`src/rtl/store_lane_buffer.sv`:
```
// Store path buffer: byte-lane steering, misalignment detection and an in-order
// DEPTH-entry FIFO drained over valid/ready. Optional macro STORE_MERGE_EN coalesces same-word stores.
module store_lane_buffer #(
    parameter int DATA_W = 32,
    parameter int ADDR_W = 32,
    parameter int DEPTH  = 4
) (
    input  logic                    clk,
    input  logic                    reset,
    input  logic                    st_valid,
    input  logic [ADDR_W-1:0]       st_addr,
    input  logic [DATA_W-1:0]       st_data,
    input  logic [1:0]              st_size,
    input  logic                    Req,
    output logic                    st_ready,
    output logic                    st_misalign,
    output logic                    mem_valid,
    output logic [ADDR_W-1:0]       mem_addr,
    output logic [DATA_W-1:0]       mem_wdata,
    output logic [DATA_W/8-1:0]     mem_byteen,
    input  logic                    mem_ready,
    output logic [$clog2(DEPTH):0]  count
);
    localparam int B  = DATA_W / 8;
    localparam int L  = $clog2(B);
    localparam int PW = $clog2(DEPTH);
    localparam int CW = PW + 1;

    logic [ADDR_W-1:0] addr_q [DEPTH];
    logic [DATA_W-1:0] data_q [DEPTH];
    logic [B-1:0]      be_q   [DEPTH];
    logic [PW-1:0]     head_q;
    logic [PW-1:0]     tail_q;
    logic [CW-1:0]     count_q;
    logic              misalign_q;

    logic [L-1:0]      off_s;
    logic [L-1:0]      low_mask_s;
    logic [ADDR_W-1:0] aligned_addr_s;
    logic [DATA_W-1:0] data_mask_s;
    logic [DATA_W-1:0] wdata_s;
    logic [B-1:0]      be_mask_s;
    logic [B-1:0]      byteen_s;
    logic              misal_s;
    logic              mem_valid_s;
    logic              deq_s;
    logic              take_s;
    logic              merge_s;
    logic              alloc_s;

    // Lane steering and misalignment classification of the incoming store.
    always_comb begin
        off_s          = st_addr[L-1:0];
        low_mask_s     = ~({L{1'b1}} << st_size);
        aligned_addr_s = {st_addr[ADDR_W-1:L], {L{1'b0}}};
        data_mask_s    = ~({DATA_W{1'b1}} << (32'd8 << st_size));
        be_mask_s      = ~({B{1'b1}} << (32'd1 << st_size));
        wdata_s        = (st_data & data_mask_s) << {off_s, 3'b000};
        byteen_s       = be_mask_s << off_s;
        // Doubleword stores are meaningless on a bus narrower than 64 bits.
        misal_s        = (|(off_s & low_mask_s)) | ((st_size == 2'd3) && (B < 8));
    end

    // Handshake qualification on both sides of the FIFO.
    always_comb begin
        mem_valid_s = (count_q != {CW{1'b0}});
        st_ready    = (count_q != CW'(DEPTH));
        deq_s       = mem_valid_s & mem_ready;
        take_s      = st_valid & st_ready & ~Req & ~misal_s;
        alloc_s     = take_s & ~merge_s;
    end

`ifdef STORE_MERGE_EN
    logic [PW-1:0] young_s;

    function automatic logic [DATA_W-1:0] lanes_to_bits(input logic [B-1:0] be);
        logic [DATA_W-1:0] bits;
        for (int i = 0; i < B; i++) begin
            bits[8*i +: 8] = {8{be[i]}};
        end
        return bits;
    endfunction

    // Coalesce into the youngest entry unless it is the head leaving this cycle.
    always_comb begin
        young_s = tail_q - PW'(1);
        if (take_s && ((count_q >= CW'(2)) || ((count_q == CW'(1)) && !deq_s)) &&
            (addr_q[young_s] == aligned_addr_s)) begin
            merge_s = 1'b1;
        end else begin
            merge_s = 1'b0;
        end
    end
`else
    assign merge_s = 1'b0;
`endif

    // FIFO storage, pointers, occupancy and the one-cycle misalignment pulse.
    always_ff @(posedge clk or negedge reset) begin
        if (!reset) begin
            for (int i = 0; i < DEPTH; i++) begin
                addr_q[i] <= {ADDR_W{1'b0}};
                data_q[i] <= {DATA_W{1'b0}};
                be_q[i]   <= {B{1'b0}};
            end
            head_q     <= {PW{1'b0}};
            tail_q     <= {PW{1'b0}};
            count_q    <= {CW{1'b0}};
            misalign_q <= 1'b0;
        end else begin
            if (alloc_s) begin
                addr_q[tail_q] <= aligned_addr_s;
                data_q[tail_q] <= wdata_s;
                be_q[tail_q]   <= byteen_s;
                tail_q         <= tail_q + PW'(1);
            end
`ifdef STORE_MERGE_EN
            if (merge_s) begin
                data_q[young_s] <= (data_q[young_s] & ~lanes_to_bits(byteen_s)) |
                                   (wdata_s & lanes_to_bits(byteen_s));
                be_q[young_s]   <= be_q[young_s] | byteen_s;
            end
`endif
            if (deq_s) begin
                head_q <= head_q + PW'(1);
            end
            case ({alloc_s, deq_s})
                2'b10:   count_q <= count_q + CW'(1);
                2'b01:   count_q <= count_q - CW'(1);
                default: count_q <= count_q;
            endcase
            misalign_q <= st_valid & ~Req & misal_s;
        end
    end

    // Present the head entry; an idle bus reads as zero.
    always_comb begin
        if (mem_valid_s) begin
            mem_addr   = addr_q[head_q];
            mem_wdata  = data_q[head_q];
            mem_byteen = be_q[head_q];
        end else begin
            mem_addr   = {ADDR_W{1'b0}};
            mem_wdata  = {DATA_W{1'b0}};
            mem_byteen = {B{1'b0}};
        end
    end

    assign mem_valid   = mem_valid_s;
    assign st_misalign = misalign_q;
    assign count       = count_q;

endmodule

```
`config.mk`:
```
export PLATFORM = asap7
export DESIGN_NAME = store_lane_buffer
export DESIGN_NICKNAME = d
export VERILOG_FILES = /design/src/rtl/store_lane_buffer.sv
export SDC_FILE = /design/constraint.sdc
export NUM_CORES = 1
export LEC_CHECK = 0
export BUFFER_PORTS_ARGS = -buffer_cell BUFx2_ASAP7_75t_R
export CORE_MARGIN = 1.5
export CORE_UTILIZATION = 40
export CORNER = BC
export DETAILED_ROUTE_END_ITERATION = 6
export GPL_ROUTABILITY_DRIVEN = 0
export PLACE_DENSITY = 0.66
export SLEW_MARGIN = 20
export SYNTH_ARGS = -nofsm -noshare
export SYNTH_HDL_FRONTEND = slang
export SYNTH_SLANG_ARGS = --single-unit
```
`constraint.sdc`:
```
# times in ps, capacitances in fF
create_clock -name clk -period 210 [get_ports clk]
set_clock_uncertainty 10 [all_clocks]
set_input_delay 10.5 -clock clk [delete_from_list [all_inputs] [get_ports clk]]
set_output_delay 10.5 -clock clk [all_outputs]
set_load 10 [all_outputs]
```
==> impl_metrics.py, run 1 <==
metrics = {
    "power_and_ir_drop": {
        "design_power_total_mw": 13.2,
        "clockPowerShare": 0.112,
        "intPower_mw": 7.73,
        "p_sw_frac": 0.416,
        "switching_power_mw": 5.50,
        "vdd_drop_max_uv": 11100,
        "comb_power_share": 0.597,
        "power_frac_seq": 0.291,
        "powerDensity_nw_per_um2": 46500,
        "p_leak_nw": 166,
    },
    "final_layout": {
        "syn2layout_area_growth_pct": 31.7,
        "n_antenna_cell": 0,
        "drive_gt1_frac": 0.466,
        "layout_common_cells": "313 x BUFx2, 272 x DFFASRHQNx1, 272 x TIEHIx1, 218 x NAND2x1",
        "nets": 2305,
        "layout_commonest_cell": "BUFx2",
    },
    "worst_setup_path": {
        "critPathLaunchType": "register",
        "cpMostUsedCell": "BUFx6f",
        "cp_num_buf_inv": 3,
        "crit_chain": "BUFx6f -> BUFx12f -> NAND2x1 -> OA211x2 -> OA21x2 -> BUFx6f",
        "rr_startpoint": "count[0]",
        "critPathTopFamily": "buffers and inverters",
        "critPathCaptureType": "primary output",
        "arrival_ps": 245,
        "crit_type": "reg -> out",
        "crit_start": "head_q[0]",
        "critPathMaxFanout": 31,
        "cp.required_ps": 190,
        "slowest_delay_ps": 49,
        "worst_path_max_delay_cell": "DFFASRHQNx1",
    },
    "detailed_routing": {
        "dr.pass1.iters": 4,
        "routed_wirelength_mm": 5.74,
        "remaining_drc_errors": 0,
        "drtAntennaViolNets": 0,
        "drt-initial-drc-count": 463,
        "wl_per_cell_microns": 2.38,
        "dr_total_vias": 17115,
        "routed_via_density": 7.09,
    },
    "grt": {
        "grt_pass1_wl_mm": 8.73,
        "grt_max_degree": 43,
        "grt_pass1_vias": 15642,
        "grt_util_all_layers": 0.0975,
        "overflow": 0,
    },
    "hold_path": {
        "worstHoldPathType": "in -> reg",
        "hold_start": "st_data[25]",
    },
    "sta": {
        "rsz0062_at_grt": "true",
        "drv_slew": 0,
        "finalSetupViolations": 338,
        "fmax_mhz": 3770,
        "setup_slack_ps": -55.2,
        "holdWs_ps": 1.65,
        "relSlewSlack": 0.547,
        "tightestPinTransition_ps": 145,
        "tns_ps": -14481,
        "fin_crit_sh": 1.26,
        "hold_violations": 0,
        "period_needed_ps": 265,
    },
    "die": {
        "die_height_microns": 26.3,
        "initial_utilization": 0.406,
        "die_x_microns": 26.3,
        "io_pins": 145,
        "dieArea_sq_um": 689,
        "core_area_sq_um": 533,
        "rows": 85,
    },
    "logic_synthesis": {
        "synth.distinct_cells": 27,
        "yosys_warnings": 1,
        "netlist_area_sq_um": 216,
        "synth_area_per_cell_sq_um": 0.140,
        "synth_seq_area_share": 0.477,
        "ys_ff_latch": 272,
        "netlist.area_leader.share": 0.477,
        "yosysTopAreaCell": "DFFASRHQNx1",
        "ys_top_cells_by_area": "DFFASRHQNx1 48%, NAND2x1 9.4%, OA21x2 8.2%",
        "postSynthCellCount": 1547,
    },
    "placed_design": {
        "dp_hpwl_mm": 3.57,
        "port_buffers": 142,
    },
    "flow_run": {
        "max-cap-violations": 0,
    },
    "clocking": {
        "cts_made_buffers": 16,
        "clk-insertion-delay-late_ps": 66,
        "htree_num_levels": 1,
        "cts.sinks": 272,
        "clk_path_buf_depth": 3,
        "clkTransAtPathRegs_ps": 14,
        "cts_tree": "built",
        "cts_root_buf": "BUFx8",
    },
    "run_status": {
        "status": "finished, violations left",
        "violations": "setup timing",
    },
}
## synthesized netlist by cell type
cell type and instances:
OR4x1 4, INVx1 144, AOI211x1 1, AND2x2 140, OA211x2 132, AND3x1 8
OAI21x1 16, BUFx6f 6, AO22x1 8, TIEHIx1 1, BUFx4f 5, XNOR2x2 8
NOR2x1 61, INVx2 1, AO21x1 174, NAND2x1 233, AO211x2 1, OR2x2 19
TIELOx1 1, AOI21x1 18, DFFASRHQNx1 272, BUFx2 85, AND4x1 4, BUFx3 28
AO32x1 2, AND2x4 1, OA21x2 174
## path summary, 6_finish.rpt
kind | endpoint | slack [ps] | depth (start not counted)
worst min register to register | data_q[116] | 30 | 1
worst max-delay path | mem_addr[16] | -55 | 6
max in group asynchronous | data_q[43] | 84 | 6
worst min-delay path | data_q[57] | 2 | 5
worst max register to register | data_q[16] | -52 | 10
min in group asynchronous | addr_q[123] | 6 | 5
## through the flow
step                      instances   util  setup slack, ps  area (sq um)
after floorplan                1819      -            -7.85           230
after global placement         2099  0.461            -2.10           245
after detailed placement       2099  0.461            -1.89           245
after CTS                      2401  0.531            -52.2           283
after global routing           2414  0.534            -58.3           285
final                          2414  0.534            -55.2           285
## metal layers
metal  vias up  track usage  wire length (microns)
M1        6174            -                      -
M2        9578        0.225                   1970
M3        1228        0.209                   2950
M4         135       0.0213                    663
M5           0       0.0178                    160
M6           0            0                      0
M7           -            0                      0
## worst register-to-register path, stage by stage (launching register included)
cell,delay [ps]
DFFASRHQNx1,47
AND2x4,21
BUFx3,13
BUFx6f,11
BUFx6f,11
AOI211x1,22
AND4x2,40
BUFx6f,17
BUFx12f,14
BUFx12f,22
OA21x2,17
## power by group through the flow
stage	sequential [mW]	combinational [mW]	clock [mW]
2_1_floorplan	3.84	5.85	0
3_3_place_gp	3.87	7.04	0
3_5_place_dp	3.88	7.07	0
4_1_cts	3.84	7.83	1.49
5_1_grt	3.89	8.18	1.55
6_report	3.84	7.90	1.48
## cells by family (layout without fill, tap and decap cells)
logic type             Yosys count  in the layout  share of synthesized area
AND/OR/NAND/NOR                470            470                      0.191
XOR/XNOR                         8              8                    0.00593
buffers and inverters          269            694                     0.0761
other                            2            274                   0.000405
AO/OA/AOI/OAI                  526            526                      0.250
flip-flops                     272            272                      0.477
## what timing repair did
| action | in CTS | in global routing |
|---|---|---|
| pin swaps | 28 | 5 |
| setup buffers | 22 | 12 |
| cloned | 17 | 3 |
| hold endpoints to repair | 515 | 0 |
| hold buffers | 235 | 0 |
| gates resized for setup | 258 | 20 |
| setup endpoints to repair | 177 | 334 |
## sequential cells by signal, summed over array words and instances, names as in the netlist
register     cells
count            3
tail_q           2
addr_q         120
data_q         128
st_misalign      1
be_q            16
head_q           2
## cell type report
| class | count | area [sq um] |
|---|---|---|
| sequential | 272 | 103 |
| inverter | 145 | 6.37 |
| fill | 2653 | 248 |
| multi-input combinational | 1004 | 101 |
| tap | 170 | 4.96 |
| clock buffer | 23 | 5.76 |
| clock inverter | 5 | 0.685 |
| tie | 274 | 12.0 |
| timing repair buffer | 521 | 51.0 |
Note: power is estimated with default switching activity, not from simulation.
==> run 2, diff against run 1 <==
--- a/config.mk
+++ b/config.mk
@@ -5,6 +5,7 @@
 export SDC_FILE = /design/constraint.sdc
 export NUM_CORES = 1
 export LEC_CHECK = 0
+export ABC_AREA = 1
 export BUFFER_PORTS_ARGS = -buffer_cell BUFx2_ASAP7_75t_R
 export CORE_MARGIN = 1.5
 export CORE_UTILIZATION = 40
==> impl_metrics.py, run 2 <==
metrics = {
    "grt": {
        "grt_max_degree": 48,
        "grt_pass1_wl_mm": 8.55,
        "grt_pass1_vias": 15145,
        "overflow": 0,
        "grt_util_all_layers": 0.0986,
    },
    "logic_synthesis": {
        "ys_top_cells_by_area": "DFFASRHQNx1 49%, AO21x1 20%, NOR2x1 8.1%",
        "synth_commonest_cells": "481 x AO21x1, 272 x DFFASRHQNx1, 194 x NOR2x1",
        "synth_compound_area_frac": 0.308,
        "synth_xor_area_frac": 0.00461,
        "synth_area_per_cell_sq_um": 0.148,
        "synth.distinct_cells": 26,
        "yosysTopAreaCell": "DFFASRHQNx1",
        "netlist_area_sq_um": 209,
        "synth_fa_ha_area_frac": 0,
        "postSynthCellCount": 1413,
        "yosys.area_share.simple": 0.135,
        "netlist.area_leader.share": 0.494,
        "yosys_warnings": 1,
        "synth_seq_area_share": 0.494,
        "async_flop_share": 1.00,
        "synth_comb_area_leader": "compound AO/OA/AOI/OAI gates",
        "ys_ff_latch": 272,
        "ys.flop_type": "DFFASRHQNx1",
        "synth.most_common_cell": "AO21x1",
    },
    "sta": {
        "fmax_mhz": 3660,
        "tightestPinTransition_ps": 187,
        "relSlewSlack": 0.416,
        "rsz0062_at_grt": "true",
        "fin_crit_sh": 1.30,
        "setup_slack_ps": -63.4,
        "hold_violations": 0,
        "drv_slew": 0,
        "tns_ps": -9073,
        "finalSetupViolations": 325,
        "period_needed_ps": 273,
    },
    "worst_setup_path": {
        "rr_startpoint": "count[1]",
        "arrival_ps": 253,
        "critPathLaunchType": "register",
        "critPathCaptureType": "primary output",
        "cp.required_ps": 190,
        "crit_start": "head_q[1]",
        "critPathMaxFanout": 6,
        "r2r_cells": 9,
        "crit_type": "reg -> out",
    },
    "final_layout": {
        "layout_common_cells": "481 x AO21x1, 359 x BUFx2, 272 x DFFASRHQNx1, 272 x TIEHIx1, 141 x AOI21x1",
        "drive_gt1_frac": 0.406,
        "nets": 2272,
        "fin_util": 0.577,
        "syn2layout_area_growth_pct": 42.7,
        "largest_reg_flops": 128,
        "top_register": "data_q",
        "layout_commonest_cell": "AO21x1",
        "n_antenna_cell": 0,
        "largestRegisters": "data_q: 128 flops, addr_q: 120 flops, be_q: 16 flops",
    },
    "placed_design": {
        "dp_hpwl_mm": 3.47,
        "port_buffers": 142,
    },
    "die": {
        "die_x_microns": 25.9,
        "io_pins": 145,
        "core_area_sq_um": 517,
        "die_height_microns": 25.9,
        "initial_utilization": 0.404,
        "dieArea_sq_um": 668,
        "rows": 84,
    },
    "power_and_ir_drop": {
        "p_leak_nw": 171,
        "powerDensity_nw_per_um2": 52100,
        "vdd_drop_max_uv": 13200,
    },
    "clocking": {
        "clk_path_buf_depth": 3,
        "cts_made_buffers": 17,
        "cts.sinks": 272,
        "clkTransAtPathRegs_ps": 15,
        "clk-insertion-delay-late_ps": 69,
        "htree_num_levels": 1,
        "cts_root_buf": "BUFx8",
        "cts_tree": "built",
    },
    "detailed_routing": {
        "dr.pass1.iters": 4,
        "wl_per_cell_microns": 2.64,
        "drtAntennaViolNets": 0,
        "remaining_drc_errors": 0,
        "routed_wirelength_mm": 6.28,
        "drt-initial-drc-count": 435,
        "routed_via_density": 7.42,
        "dr_total_vias": 17653,
    },
    "hold_path": {
        "worstHoldPathCells": 7,
        "hold_start": "st_data[19]",
        "worstHoldPathType": "in -> reg",
    },
    "run_status": {
        "status": "finished, violations left",
        "violations": "setup timing",
    },
    "flow_run": {
        "max-cap-violations": 0,
    },
}
-- run 2: changes by cell type after synthesis, moves of 11 or more --
cell | before | now
OA21x2 | 174 | 12
AO21x1 | 174 | 481
OA211x2 | 132 | 3
AND2x2 | 140 | 82
AOI21x1 | 18 | 141
BUFx3 | 28 | 17
OR2x2 | 19 | 0
INVx1 | 144 | 19
AND3x1 | 8 | 24
OAI21x1 | 16 | 27
NAND2x1 | 233 | 9
NOR2x1 | 61 | 194
-- run 2: power by group --
part	internal [mW]	switching (mW)	total [mW]
combinational	4.67	4.90	9.57
clock	0.807	0.760	1.57
sequential	3.50	0.900	4.40
-- run 2: per-stage QoR --
| step | setup WS (ps) | hold WS, ps | cell area (sq um) | std cells | power, mW |
|---|---|---|---|---|---|
| 6_report | -63.4 | 4.56 | 298 | 2380 | 15.5 |
| 5_1_grt | -68.2 | 3.32 | 298 | 2380 | 15.9 |
| 4_1_cts | -61.4 | 1.42 | 274 | 2308 | 14.3 |
| 3_5_place_dp | 0.330 | 16.5 | 236 | 1962 | 11.8 |
| 3_3_place_gp | 1.23 | 16.7 | 236 | 1962 | 11.7 |
| 2_1_floorplan | 0.375 | -16.4 | 221 | 1685 | 10.4 |
-- run 2: worst paths after layout --
check | end | slack, ps
worst min register to register | be_q[15] | 36
worst max register to register | data_q[89] | -41
worst max-delay path | mem_addr[7] | -63
worst min-delay path | data_q[123] | 5
min in group asynchronous | be_q[13] | 8
max in group asynchronous | addr_q[66] | 82
-- run 2: cell type report --
type	count	area, sq um
Tap cell	168	4.90
Inverter	23	1.43
Clock buffer	23	5.88
Multi-Input combinational cell	996	102
Timing Repair inverter	10	1.04
Tie cell	274	12.0
Timing Repair Buffer	607	66.6
Sequential cell	272	103
Fill cell	2417	219
Clock inverter	7	1.20
-- run 2: kinds of logic (layout without fill, tap and decap cells) --
family                 Yosys count  count (layout)
XOR/XNOR                         6               6
flip-flops                     272             272
other                            2             274
buffers and inverters          143             670
AO/OA/AOI/OAI                  673             673
AND/OR/NAND/NOR                317             317
-- run 2: per-layer routing --
metal / global-route usage / up-vias / wire, microns
M1: - / 6116 / -
M2: 0.231 / 9936 / 2100
M3: 0.209 / 1460 / 3240
M4: 0.0217 / 141 / 785
M5: 0.0172 / 0 / 153
M6: 0 / 0 / 0
M7: 0 / - / 0
-- run 2: critical path: stages, from the launching register on --
cell and delay [ps]:
DFFASRHQNx1 44, BUFx6f 18, BUFx12f 15, INVx8 8, BUFx12f 16, BUFx6f 13
AO21x1 15, AO21x1 17, AOI21x1 11, BUFx6f 19
-- run 2: timing repair --
item	4_1_cts	5_1_grt
hold buffers	281	0
resized for setup	236	347
gates cloned	15	48
pin swaps	11	41
setup endpoints to repair	109	316
setup buffers	20	28
endpoints found under the hold margin	481	0
==> run 3, diff against run 2 <==
--- a/config.mk
+++ b/config.mk
@@ -7,12 +7,13 @@
 export LEC_CHECK = 0
 export ABC_AREA = 1
 export BUFFER_PORTS_ARGS = -buffer_cell BUFx2_ASAP7_75t_R
-export CORE_MARGIN = 1.5
+export CORE_MARGIN = 2
 export CORE_UTILIZATION = 40
 export CORNER = BC
 export DETAILED_ROUTE_END_ITERATION = 6
 export GPL_ROUTABILITY_DRIVEN = 0
 export PLACE_DENSITY = 0.66
+export SKIP_CTS_REPAIR_TIMING = 1
 export SLEW_MARGIN = 20
 export SYNTH_ARGS = -nofsm -noshare
 export SYNTH_HDL_FRONTEND = slang
==> impl_metrics.py, run 3 (synthesis results as in run 2) <==
metrics = {
    "final_layout": {
        "n_antenna_cell": 0,
        "top_register": "data_q",
        "syn2layout_area_growth_pct": 28.9,
        "fin_area_sq_um": 269,
        "layout_commonest_cell": "AO21x1",
        "largestRegisters": "data_q: 128 flops, addr_q: 120 flops, be_q: 16 flops",
        "nets": 2173,
        "layout_common_cells": "481 x AO21x1, 339 x BUFx2, 272 x DFFASRHQNx1, 272 x TIEHIx1, 193 x NOR2x1",
        "fin_util": 0.521,
        "drive_gt1_frac": 0.315,
        "largest_reg_flops": 128,
    },
    "sta": {
        "period_needed_ps": 266,
        "setup_slack_ps": -55.8,
        "hold_violations": 0,
        "fin_crit_sh": 1.27,
        "fmax_mhz": 3760,
        "tns_ps": -6143,
        "tightestPinTransition_ps": 179,
        "holdWs_ps": 1.00,
        "drv_slew": 0,
        "relSlewSlack": 0.441,
        "rsz0062_at_grt": "true",
        "finalSetupViolations": 311,
    },
    "detailed_routing": {
        "wl_per_cell_microns": 2.45,
        "drt-initial-drc-count": 362,
        "dr.pass1.iters": 4,
        "routed_via_density": 7.19,
        "drtAntennaViolNets": 0,
        "remaining_drc_errors": 0,
        "routed_wirelength_mm": 5.59,
        "dr_total_vias": 16389,
    },
    "worst_setup_path": {
        "crit_chain": "INVx2 -> BUFx12f -> AO21x1 -> AO21x1 -> AOI21x1 -> BUFx6f",
        "cp_num_buf_inv": 3,
        "critPathTopFamily": "flip-flops",
        "crit_type": "reg -> out",
        "critPathCaptureType": "primary output",
        "worst_path_max_delay_cell": "DFFASRHQNx1",
        "critPathMaxFanout": 32,
        "slowest_delay_ps": 55,
        "arrival_ps": 245,
        "cp.required_ps": 190,
        "critPathLaunchType": "register",
        "cpMostUsedCell": "AO21x1",
    },
    "grt": {
        "grt_max_degree": 67,
        "grt_pass1_vias": 13444,
        "grt_pass1_wl_mm": 7.86,
        "overflow": 0,
        "grt_util_all_layers": 0.0831,
    },
    "placed_design": {
        "place_area_sq_um": 236,
        "port_buffers": 142,
        "dp_hpwl_mm": 3.56,
    },
    "power_and_ir_drop": {
        "design_power_total_mw": 14.3,
        "vdd_drop_max_uv": 13900,
        "p_leak_nw": 134,
        "powerDensity_nw_per_um2": 53000,
    },
    "die": {
        "rows": 84,
        "io_pins": 145,
        "core_area_sq_um": 517,
        "die_height_microns": 26.9,
        "die_x_microns": 26.9,
        "initial_utilization": 0.404,
        "dieArea_sq_um": 721,
    },
    "run_status": {
        "violations": "setup timing",
        "status": "finished, violations left",
    },
    "flow_run": {
        "max-cap-violations": 0,
    },
    "clocking": {
        "clkTransAtPathRegs_ps": 12,
        "cts_tree": "built",
        "htree_num_levels": 1,
        "clk_path_buf_depth": 3,
        "cts.sinks": 272,
        "clk-insertion-delay-late_ps": 66,
        "cts_made_buffers": 17,
        "cts_root_buf": "BUFx8",
    },
    "hold_path": {
        "worstHoldPathType": "in -> async",
    },
}
[run 3: final timing paths]
path	endpoint	slack [ps]	startpoint	depth (start not counted)
worst max-delay path	mem_wdata[9]	-56	head_q[0]	6
worst min-delay path	data_q[92]	1	reset	5
worst max register to register	data_q[78]	-22	count[0]	10
worst min register to register	be_q[15]	37	be_q[15]	2
max in group asynchronous	addr_q[120]	120	reset	5
min in group clk	data_q[5]	1	st_data[5]	5
[run 3: power by group]
part | total, mW | internal (mW) | switching [mW]
Clock | 1.52 | 0.793 | 0.730
Sequential | 4.20 | 3.50 | 0.705
Combinational | 8.54 | 3.87 | 4.67
[run 3: tightest hold or removal path, cell delays in order]
cell and delay [ps]:
BUFx2 10, BUFx2 11, BUFx2 12, BUFx5 18, BUFx6f 26
[run 3: area by class of cell]
class,count,area [sq um]
inverter,23,1.36
tie,274,12.0
tap,168,4.90
timing repair inverter,1,0.0875
multi-input combinational,996,93.6
fill,2579,248
timing repair buffer,517,47.8
sequential,272,103
clock inverter,6,0.627
clock buffer,22,5.80
[run 3: metal layers]
metal / GRT usage / vias to the layer above / wire length (microns)
M7: 0 / - / 0
M6: 0 / 0 / 0
M5: 0.0149 / 0 / 109
M4: 0.0293 / 111 / 667
M3: 0.163 / 1142 / 2780
M2: 0.198 / 9220 / 2030
M1: - / 5916 / -
[run 3: per-stage QoR]
| step | setup slack (ps) | cells |
|---|---|---|
| 6_report | -55.8 | 2279 |
| 5_1_grt | -63.3 | 2279 |
| 4_1_cts | -76.0 | 1992 |
| 3_5_place_dp | -6.20 | 1964 |
| 3_3_place_gp | -2.41 | 1964 |
| 2_1_floorplan | 0.375 | 1685 |
